$ cat config.mk
export PLATFORM = ihp-sg13g2
export DESIGN_NAME = backsub_pam_detector_flat
export DESIGN_NICKNAME = d
export VERILOG_FILES = /design/src/rtl/backsub_pam_detector_if.sv /design/src/rtl/backsub_pam_detector.sv /design/src/flat_wrapper.sv
export SDC_FILE = /design/constraint.sdc
export NUM_CORES = 2
export LEC_CHECK = 0
export BUFFER_PORTS_ARGS = -buffer_cell sg13g2_buf_2
export CAP_MARGIN = 15
export CORE_MARGIN = 22
export CORE_UTILIZATION = 35
export CTS_BUF_LIST = sg13g2_buf_2
export CTS_CLUSTER_DIAMETER = 60
export DETAILED_ROUTE_END_ITERATION = 10
export MAX_ROUTING_LAYER = Metal4
export SLEW_MARGIN = 20
export SYNTH_ARGS = -nofsm -noshare
export SYNTH_HDL_FRONTEND = slang
export SYNTH_SLANG_ARGS = --single-unit
$ cat constraint.sdc
create_clock -name clk -period 7.4 [get_ports clk]
set_input_delay 1.85 -clock clk [delete_from_list [all_inputs] [get_ports clk]]
set_output_delay 1.85 -clock clk [all_outputs]
set_load 0.01 [all_outputs]
$ cat src/rtl/backsub_pam_detector_if.sv
// Frame-in / decisions-out handshake bundle for the back-substitution PAM detector.
// The detector takes the slave view; the producer/consumer side takes the master view.
interface backsub_pam_detector_if #(
  parameter int unsigned N  = 8,
  parameter int unsigned WL = 16
);
  logic                  in_valid;
  logic                  in_ready;
  logic [WL*N*N-1:0]     Rmatrix_i;
  logic [WL*N-1:0]       Zarray_i;
  logic                  out_valid;
  logic                  out_ready;
  logic [3*N-1:0]        Xhat_o;
  logic                  singular_o;

  modport slave (
    input  in_valid,
    input  Rmatrix_i,
    input  Zarray_i,
    input  out_ready,
    output in_ready,
    output out_valid,
    output Xhat_o,
    output singular_o
  );

  modport master (
    output in_valid,
    output Rmatrix_i,
    output Zarray_i,
    output out_ready,
    input  in_ready,
    input  out_valid,
    input  Xhat_o,
    input  singular_o
  );
endinterface

$ cat src/rtl/backsub_pam_detector.sv
// Division-free successive-cancellation 4-PAM detector: one row per cycle, row N-1 down to 0.
// Symbols use 3-bit two's complement in {-3,-1,+1,+3}; an all-zero code means "not yet decided".
module backsub_pam_detector #(
  parameter int unsigned N    = 8,
  parameter int unsigned WL   = 16,
  parameter int unsigned ACCW = WL + 6
) (
  input  logic                   clk,
  input  logic                   rst,
  backsub_pam_detector_if.slave  bus
);
  localparam int unsigned KW = (N > 1) ? $clog2(N) : 1;

  typedef enum logic [1:0] {StIdle, StCalc, StDone} state_e;

  state_e                 r_state;
  logic [KW-1:0]          r_k;
  logic signed [WL-1:0]   r_rm [N][N];
  logic signed [WL-1:0]   r_z  [N];
  logic [2:0]             r_x  [N];
  logic                   r_sing;
  logic                   r_in_ready;
  logic                   r_out_valid;
  logic [3*N-1:0]         r_xhat;
  logic                   r_sing_o;

  logic signed [ACCW-1:0] w_acc, w_term, w_rkk, w_tn, w_rn, w_thr, w_nthr;
  logic [2:0]             w_xk;
  logic [3*N-1:0]         w_xpack;

  // Interference cancellation and slicing for the current row r_k.
  always_comb begin
    w_acc  = ACCW'(r_z[r_k]);
    w_term = '0;
    for (int j = 0; j < N; j++) begin
      w_term = ACCW'(r_rm[r_k][j]);
      if (j > int'(r_k)) begin
        case (r_x[j])
          3'b001:  w_acc = w_acc - w_term;
          3'b011:  w_acc = w_acc - (w_term + (w_term <<< 1));
          3'b111:  w_acc = w_acc + w_term;
          3'b101:  w_acc = w_acc + (w_term + (w_term <<< 1));
          default: w_acc = w_acc;
        endcase
      end
    end
    w_rkk = ACCW'(r_rm[r_k][r_k]);
    // Fold a negative diagonal into the residual so the slicer only sees r' >= 0.
    if (w_rkk[ACCW-1]) begin
      w_tn = -w_acc;
      w_rn = -w_rkk;
    end else begin
      w_tn = w_acc;
      w_rn = w_rkk;
    end
    w_thr  = w_rn <<< 1;
    w_nthr = -w_thr;
    if (w_tn >= w_thr)       w_xk = 3'b011;
    else if (!w_tn[ACCW-1])  w_xk = 3'b001;
    else if (w_tn >= w_nthr) w_xk = 3'b111;
    else                     w_xk = 3'b101;
    w_xpack = '0;
    for (int k = 0; k < N; k++) begin
      w_xpack[3*k +: 3] = (k == int'(r_k)) ? w_xk : r_x[k];
    end
  end

  always_ff @(posedge clk) begin
    if (rst) begin
      r_state     <= StIdle;
      r_k         <= '0;
      r_sing      <= 1'b0;
      r_in_ready  <= 1'b1;
      r_out_valid <= 1'b0;
      r_xhat      <= '0;
      r_sing_o    <= 1'b0;
      for (int i = 0; i < N; i++) begin
        r_z[i] <= '0;
        r_x[i] <= '0;
        for (int j = 0; j < N; j++) r_rm[i][j] <= '0;
      end
    end else begin
      unique case (r_state)
        StIdle: begin
          if (bus.in_valid) begin
            for (int i = 0; i < N; i++) begin
              r_z[i] <= bus.Zarray_i[i*WL +: WL];
              r_x[i] <= '0;
              for (int j = 0; j < N; j++) r_rm[i][j] <= bus.Rmatrix_i[(i*N+j)*WL +: WL];
            end
            r_k        <= KW'(N - 1);
            r_sing     <= 1'b0;
            r_in_ready <= 1'b0;
            r_state    <= StCalc;
          end
        end
        StCalc: begin
          r_x[r_k] <= w_xk;
          if (w_rkk == '0) r_sing <= 1'b1;
          if (r_k == '0) begin
            r_xhat      <= w_xpack;
            r_sing_o    <= r_sing | (w_rkk == '0);
            r_out_valid <= 1'b1;
            r_state     <= StDone;
          end else begin
            r_k <= r_k - KW'(1);
          end
        end
        StDone: begin
          if (bus.out_ready) begin
            r_out_valid <= 1'b0;
            r_in_ready  <= 1'b1;
            r_state     <= StIdle;
          end
        end
        default: r_state <= StIdle;
      endcase
    end
  end

  assign bus.in_ready   = r_in_ready;
  assign bus.out_valid  = r_out_valid;
  assign bus.Xhat_o     = r_xhat;
  assign bus.singular_o = r_sing_o;
endmodule

$ cat src/flat_wrapper.sv
// flat-port wrapper written by rule: the top's interface ports become plain ports
module backsub_pam_detector_flat 
#(
  parameter int unsigned N    = 8,
  parameter int unsigned WL   = 16,
  parameter int unsigned ACCW = WL + 6
)
  (clk, rst, bus_in_valid, bus_Rmatrix_i, bus_Zarray_i, bus_out_ready, bus_in_ready, bus_out_valid, bus_Xhat_o, bus_singular_o);
  backsub_pam_detector_if #(.N(N), .WL(WL)) bus_i ();
  input  logic clk;
  input  logic rst;
  input wire logic [$bits(bus_i.in_valid)-1:0] bus_in_valid;
  input wire logic [$bits(bus_i.Rmatrix_i)-1:0] bus_Rmatrix_i;
  input wire logic [$bits(bus_i.Zarray_i)-1:0] bus_Zarray_i;
  input wire logic [$bits(bus_i.out_ready)-1:0] bus_out_ready;
  output wire logic [$bits(bus_i.in_ready)-1:0] bus_in_ready;
  output wire logic [$bits(bus_i.out_valid)-1:0] bus_out_valid;
  output wire logic [$bits(bus_i.Xhat_o)-1:0] bus_Xhat_o;
  output wire logic [$bits(bus_i.singular_o)-1:0] bus_singular_o;
  assign bus_i.in_valid = bus_in_valid;
  assign bus_i.Rmatrix_i = bus_Rmatrix_i;
  assign bus_i.Zarray_i = bus_Zarray_i;
  assign bus_i.out_ready = bus_out_ready;
  assign bus_in_ready = bus_i.in_ready;
  assign bus_out_valid = bus_i.out_valid;
  assign bus_Xhat_o = bus_i.Xhat_o;
  assign bus_singular_o = bus_i.singular_o;
  backsub_pam_detector #(.N(N), .WL(WL), .ACCW(ACCW)) u_core (.clk(clk), .rst(rst), .bus(bus_i));
endmodule
# ---- Word level (Yosys, flattened, before mapping)
# Memory sizes are Yosys's and may differ from the RTL's. A register that Yosys moved wholly into a read port is not among the register bits.
# Cells that the tools add are included.
dict set report op_classes {
  addsub 39
  magnitude_cmp 10
  eq_ne 42
  n_mux 141
  bitwise 82
  n_reduce_logical 14
}
# cell n
set op_table {}
lappend op_table {{$mux W16} 74}
lappend op_table {{$pmux W22 S4} 7}
lappend op_table {{$mux W22} 8}
lappend op_table {{$add A22 B16 Y22} 6}
lappend op_table {{$add A22 B22 Y22} 6}
lappend op_table {{$sub A22 B16 Y22} 6}
lappend op_table {{$sub A22 B22 Y22} 6}
lappend op_table {{$add A16 B17 Y18} 7}
lappend op_table {{$or A1 B1 Y1} 81}
lappend op_table {{$mux W3} 26}
lappend op_table {{$bmux W16 S3} 1}
lappend op_table {{$ge A22 B22 Y1} 2}
lappend op_table {{$neg A22 Y22} 2}
lappend op_table {{$eq A3 B3 Y1 const B} 14}
lappend op_table {{$logic_not A22 Y1} 1}
lappend op_table {{$eq A3 B1 Y1 const B} 7}
lappend op_table {{$eq A3 B2 Y1 const B} 7}
lappend op_table {{$mux W21} 1}
lappend op_table {{$neg A16 Y21} 1}
lappend op_table {{$add A16 B18 Y19} 1}
lappend op_table {{$sub A16 B18 Y19} 1}
lappend op_table {{$add A16 B16 Y17} 1}
lappend op_table {{$sub A16 B16 Y17} 1}
lappend op_table {{$mux W1} 15}
lappend op_table {{other kinds (23)} 46}
dict set report totals {
  ff_bits 33
  mem_bits_rw 1176
  input_bits 1156
  word_cells 338
  memories 3
}
# name words width read_ports rd_clocked_by_memory_dff wr line
set memory_table {}
lappend memory_table {u_core.r_rm 8 128 1 1 8 backsub_pam_detector.sv:18} ;# logic signed [WL-1:0] r_rm [N][N];
lappend memory_table {u_core.r_z 8 16 1 1 8 backsub_pam_detector.sv:19} ;# logic signed [WL-1:0] r_z [N];
lappend memory_table {u_core.r_x 8 3 8 1 8 backsub_pam_detector.sv:20} ;# logic [2:0] r_x [N];

# ---- Longest topological paths before layout
dict set report logic_depth {
  ltp_word 29
  ltp_mapped 69
}

# ---- Worst setup path before layout
# No wires, ideal clock.
dict set report synth_timing {
  kind {register -> register}
  start {register with a tool-made name}
  end {register u_core.r_xhat[1] (netlist: u_core.bus.Xhat_o[1]), read port of u_core.r_x}
  arrival_ns 7.465
  t_required_ns 7.276
  slack_ns -0.189
  stages_incl_launch_ff 62
  path_buffers 19
  path_cell_list {dfrbpq_1 buf_16 buf_16 mux2_1 mux4_1 buf_8 buf_16 nand2b_1 a21oi_1 or3_1 nand4_1 buf_4 nor4_2 o21ai_1 a21oi_2 buf_4 mux2_1 a221oi_1 (+26 left out) buf_4 and2_1 buf_1 and2_1 mux2_1 or3_1 o21ai_1 buf_4 mux2_2 mux2_2 buf_8 a221oi_1 o21ai_1 a221oi_1 nor2_2 buf_8 or3_1 a21oi_2}
}
# element line
set synth_lines {}
lappend synth_lines {{end: declaration} backsub_pam_detector.sv:24} ;# logic [3*N-1:0] r_xhat;

==> results.yml <==
run_status:
  status: "finished, violations left"
  failed_checks: "fanout limit, setup timing"
drt:
  wl_metal3_um: 253700
  avgRoutedWirePerCell_um: 34.18
  wl_metal2_um: 234900
  vias: 91463
  first_pass_iters: 8
  wl_um: 514200
  routed_via_density: 6.080
  wl_metal4_um: 25520
  first_iter_violations: 6158
  antenna_left: 0
  drc: 0
die:
  ios: 1183
  dieArea_sq_um: 515300
  n_tap_cell: 0
  die_h_um: 717.9
  die_w_um: 717.9
  num_rows: 178
  coreArea_sq_um: 453100
  start_util_pct: 35.07
pwr:
  ir_worst_vdd_mv: 4.779
  power_mw: 20.44
  p_leak_nw: 17090
  power_density_nw_per_um2: 107.4
worst_setup_path:
  endpoint: "u_core.bus.Xhat_o[1]"
  crit_fanout: 8
  cp_common_cell: "buf_1"
  crit_type: "register to register"
  slowest_stage: "mux4_1"
  r2r_cells: 59
  cp-start-kind: "register"
  slowest_delay_ns: 0.27
  cp_data_arrival_time_ns: 8.84
  rr_endpoint: "u_core.bus.Xhat_o[1]"
  required_ns: 8.25
  ff2ff_setup_slack_ns: -0.59
  end_kind: "register"
sta:
  slew_headroom_pct: 35.13
  setup_tns_ns: -7.713
  period_minus_slack_ns: 7.988
  worst_slack_ns: -0.5882
  worst_slew_pin_slew_ns: 1.626
  slew_violations: 0
  setup-violations-final: 16
  finClkSkew_ns: 0.1174
  rsz0062_at_grt: "yes"
  fanout_violations: 1
  finalCritPeriodShare_pct: 107.9
  max_clock_freq_mhz: 125.2
  finalHoldViolCount: 0
flow_run:
  drv_cap: 0
place:
  place_ws_ns: -0.7630
  routabilityCongestion: 0.8172
  portBuffers: 1182
  hpwl_um: 445900
synthesis:
  ys_seq_elements: 1209
  ys_warn_count: 1
  synth_area_sq_um: 158900
  ys_types: 44
  seq_area_frac_synth_pct: 37.27
  synthCells: 11039
  syn_avg_cell_area_sq_um: 14.40
clock_tree:
  clk_latency_ns: 1.02
  htreeDepth: 5
  clock-sinks: 1209
  cts_tree: "built"
  clk_path_buf_depth: 4
  numCtsBuffers: 220
  clkSlewWorstSetupHoldPaths_ns: 0.09
  cts-root-buf: "buf_2"
final_layout:
  fill_cells: 28759
  drive_gt1_share_pct: 13.42
  area_growth_pct: 19.74
  final_cell_mix: "nand2_1, buf_1, buf_2"
  mostFrequentLayoutCell: "nand2_1"
  fin_nets: 16104
global_routing:
  use_metal3_pct: 22.10
  antenna_found_initial: 14
  grt_pass1_wl_um: 721000
  use_metal2_pct: 27.20
  grt_overflow: 0
  grt_max_degree: 17
  metal4_usage_pct: 0.4233
  grt_pass1_vias: 89743
  grt_util_all_layers_pct: 16.97
  top_usage_layer: "Metal2"
min_path:
  hold_start: "u_core.r_sing"
  hold_class: "register to register"
## critical path: cells and delay by family (launching register included)
family / cells / cell delay [ns]
AND/OR/NAND/NOR: 20 / 2.93
AO/OA/AOI/OAI: 15 / 1.61
XOR/XNOR: 4 / 0.72
multiplexers: 3 / 0.56
flip-flops: 1 / 0.21
buffers and inverters: 17 / 1.75
## through the flow
step	cell area (sq um)	util, %	hold WS (ns)	cells
after floorplan	167800	-	0.2772	12247
after global placement	185300	40.90	0.2827	14544
after detailed placement	185300	40.90	0.2854	14544
after CTS	189100	41.74	0.3098	14932
after global routing	190300	42.00	0.3264	15043
final	190300	42.00	0.3014	15044
## cell usage after synthesis (all sizes together)
| master | instances | share of area, % |
|---|---|---|
| a21o | 131 | 1.0 |
| a21oi | 1549 | 8.9 |
| a221oi | 168 | 1.5 |
| a22oi | 177 | 1.2 |
| and2 | 177 | 1.0 |
| and3 | 67 | 0.54 |
| and4 | 70 | 0.64 |
| buf | 1417 | 8.4 |
| dfrbpq | 1209 | 37 |
| inv | 206 | 0.71 |
| mux2 | 302 | 3.5 |
| mux4 | 304 | 7.3 |
| nand2 | 2856 | 13 |
| nand2b | 125 | 0.72 |
| nand3 | 206 | 1.2 |
| nand3b | 41 | 0.33 |
| nand4 | 107 | 0.73 |
| nor2 | 535 | 2.5 |
| nor2b | 105 | 0.60 |
| nor3 | 253 | 1.5 |
| nor4 | 101 | 0.82 |
| o21ai | 453 | 2.6 |
| or2 | 89 | 0.51 |
| or3 | 49 | 0.39 |
| or4 | 40 | 0.37 |
| tiehi | 1 | 0.0046 |
| xnor2 | 214 | 2.0 |
| xor2 | 87 | 0.79 |
## cells by family (layout without fill, tap and decap cells)
group           after synthesis  in the layout  share of synthesized area (%)
simple gates               4821           4821                          24.87
compound gates             2478           2478                          15.28
buf+inv                    1623           4394                          9.090
flops                      1209           1209                          37.27
mux                         606            606                          10.74
xor+xnor                    301            301                          2.749
other cells                   1           1235                       0.004567
## worst min-delay path by stage
stage	endpoint	slack, ns	cells past startpoint
floorplan	u_core.r_rm[1][101]	0.28	2
global placement	u_core.bus.Xhat_o[0]	0.28	2
detailed placement	u_core.bus.Xhat_o[0]	0.29	2
CTS	u_core.bus.Xhat_o[0]	0.31	2
global route	u_core.r_rm[5][84]	0.33	2
finish	u_core.bus.singular_o	0.30	2
## repair_timing
item | 4_1_cts | 5_1_grt
gates resized for setup | 86 | 100
pin swaps | 102 | 161
setup buffers | 97 | 88
endpoints found under the hold margin | 0 | 0
hold buffers | 0 | 0
endpoints found under the setup margin | 16 | 16
## layer usage
metal	part of all wire (%)	vias to the layer above
Metal5	0	-
Metal1	-	45403
Metal3	49	2993
Metal4	5.0	0
Metal2	46	43067
## layout make-up
type | instances | area (sq um) | share of cell area (%)
diodes | 26 | 141.5 | 0.07437
clock buffers | 231 | 2096 | 1.101
clock inverters | 61 | 538.9 | 0.2832
inverters | 206 | 1134 | 0.5959
multi-input cells | 8206 | 85730 | 45.05
flip-flops and latches | 1209 | 59230 | 31.13
tie cells | 1209 | 8774 | 4.611
repair buffers | 3896 | 32650 | 17.16
## registers in the layout, indices dropped and copies added (netlist names), named ones only
name / flops
u_core.bus.Xhat_o: 24
u_core.bus.in_ready: 1
u_core.bus.out_valid: 1
u_core.bus.singular_o: 1
u_core.r_k: 3
u_core.r_rm: 1024
u_core.r_sing: 1
u_core.r_state: 2
u_core.r_x: 21
u_core.r_z: 128
## where the power goes
part	switching [mW]	internal (mW)	total, mW
Clock	1.65	0.687	2.35
Sequential	0.186	9.29	9.47
Combinational	4.83	3.78	8.61
(Power assumes the default switching activity.)
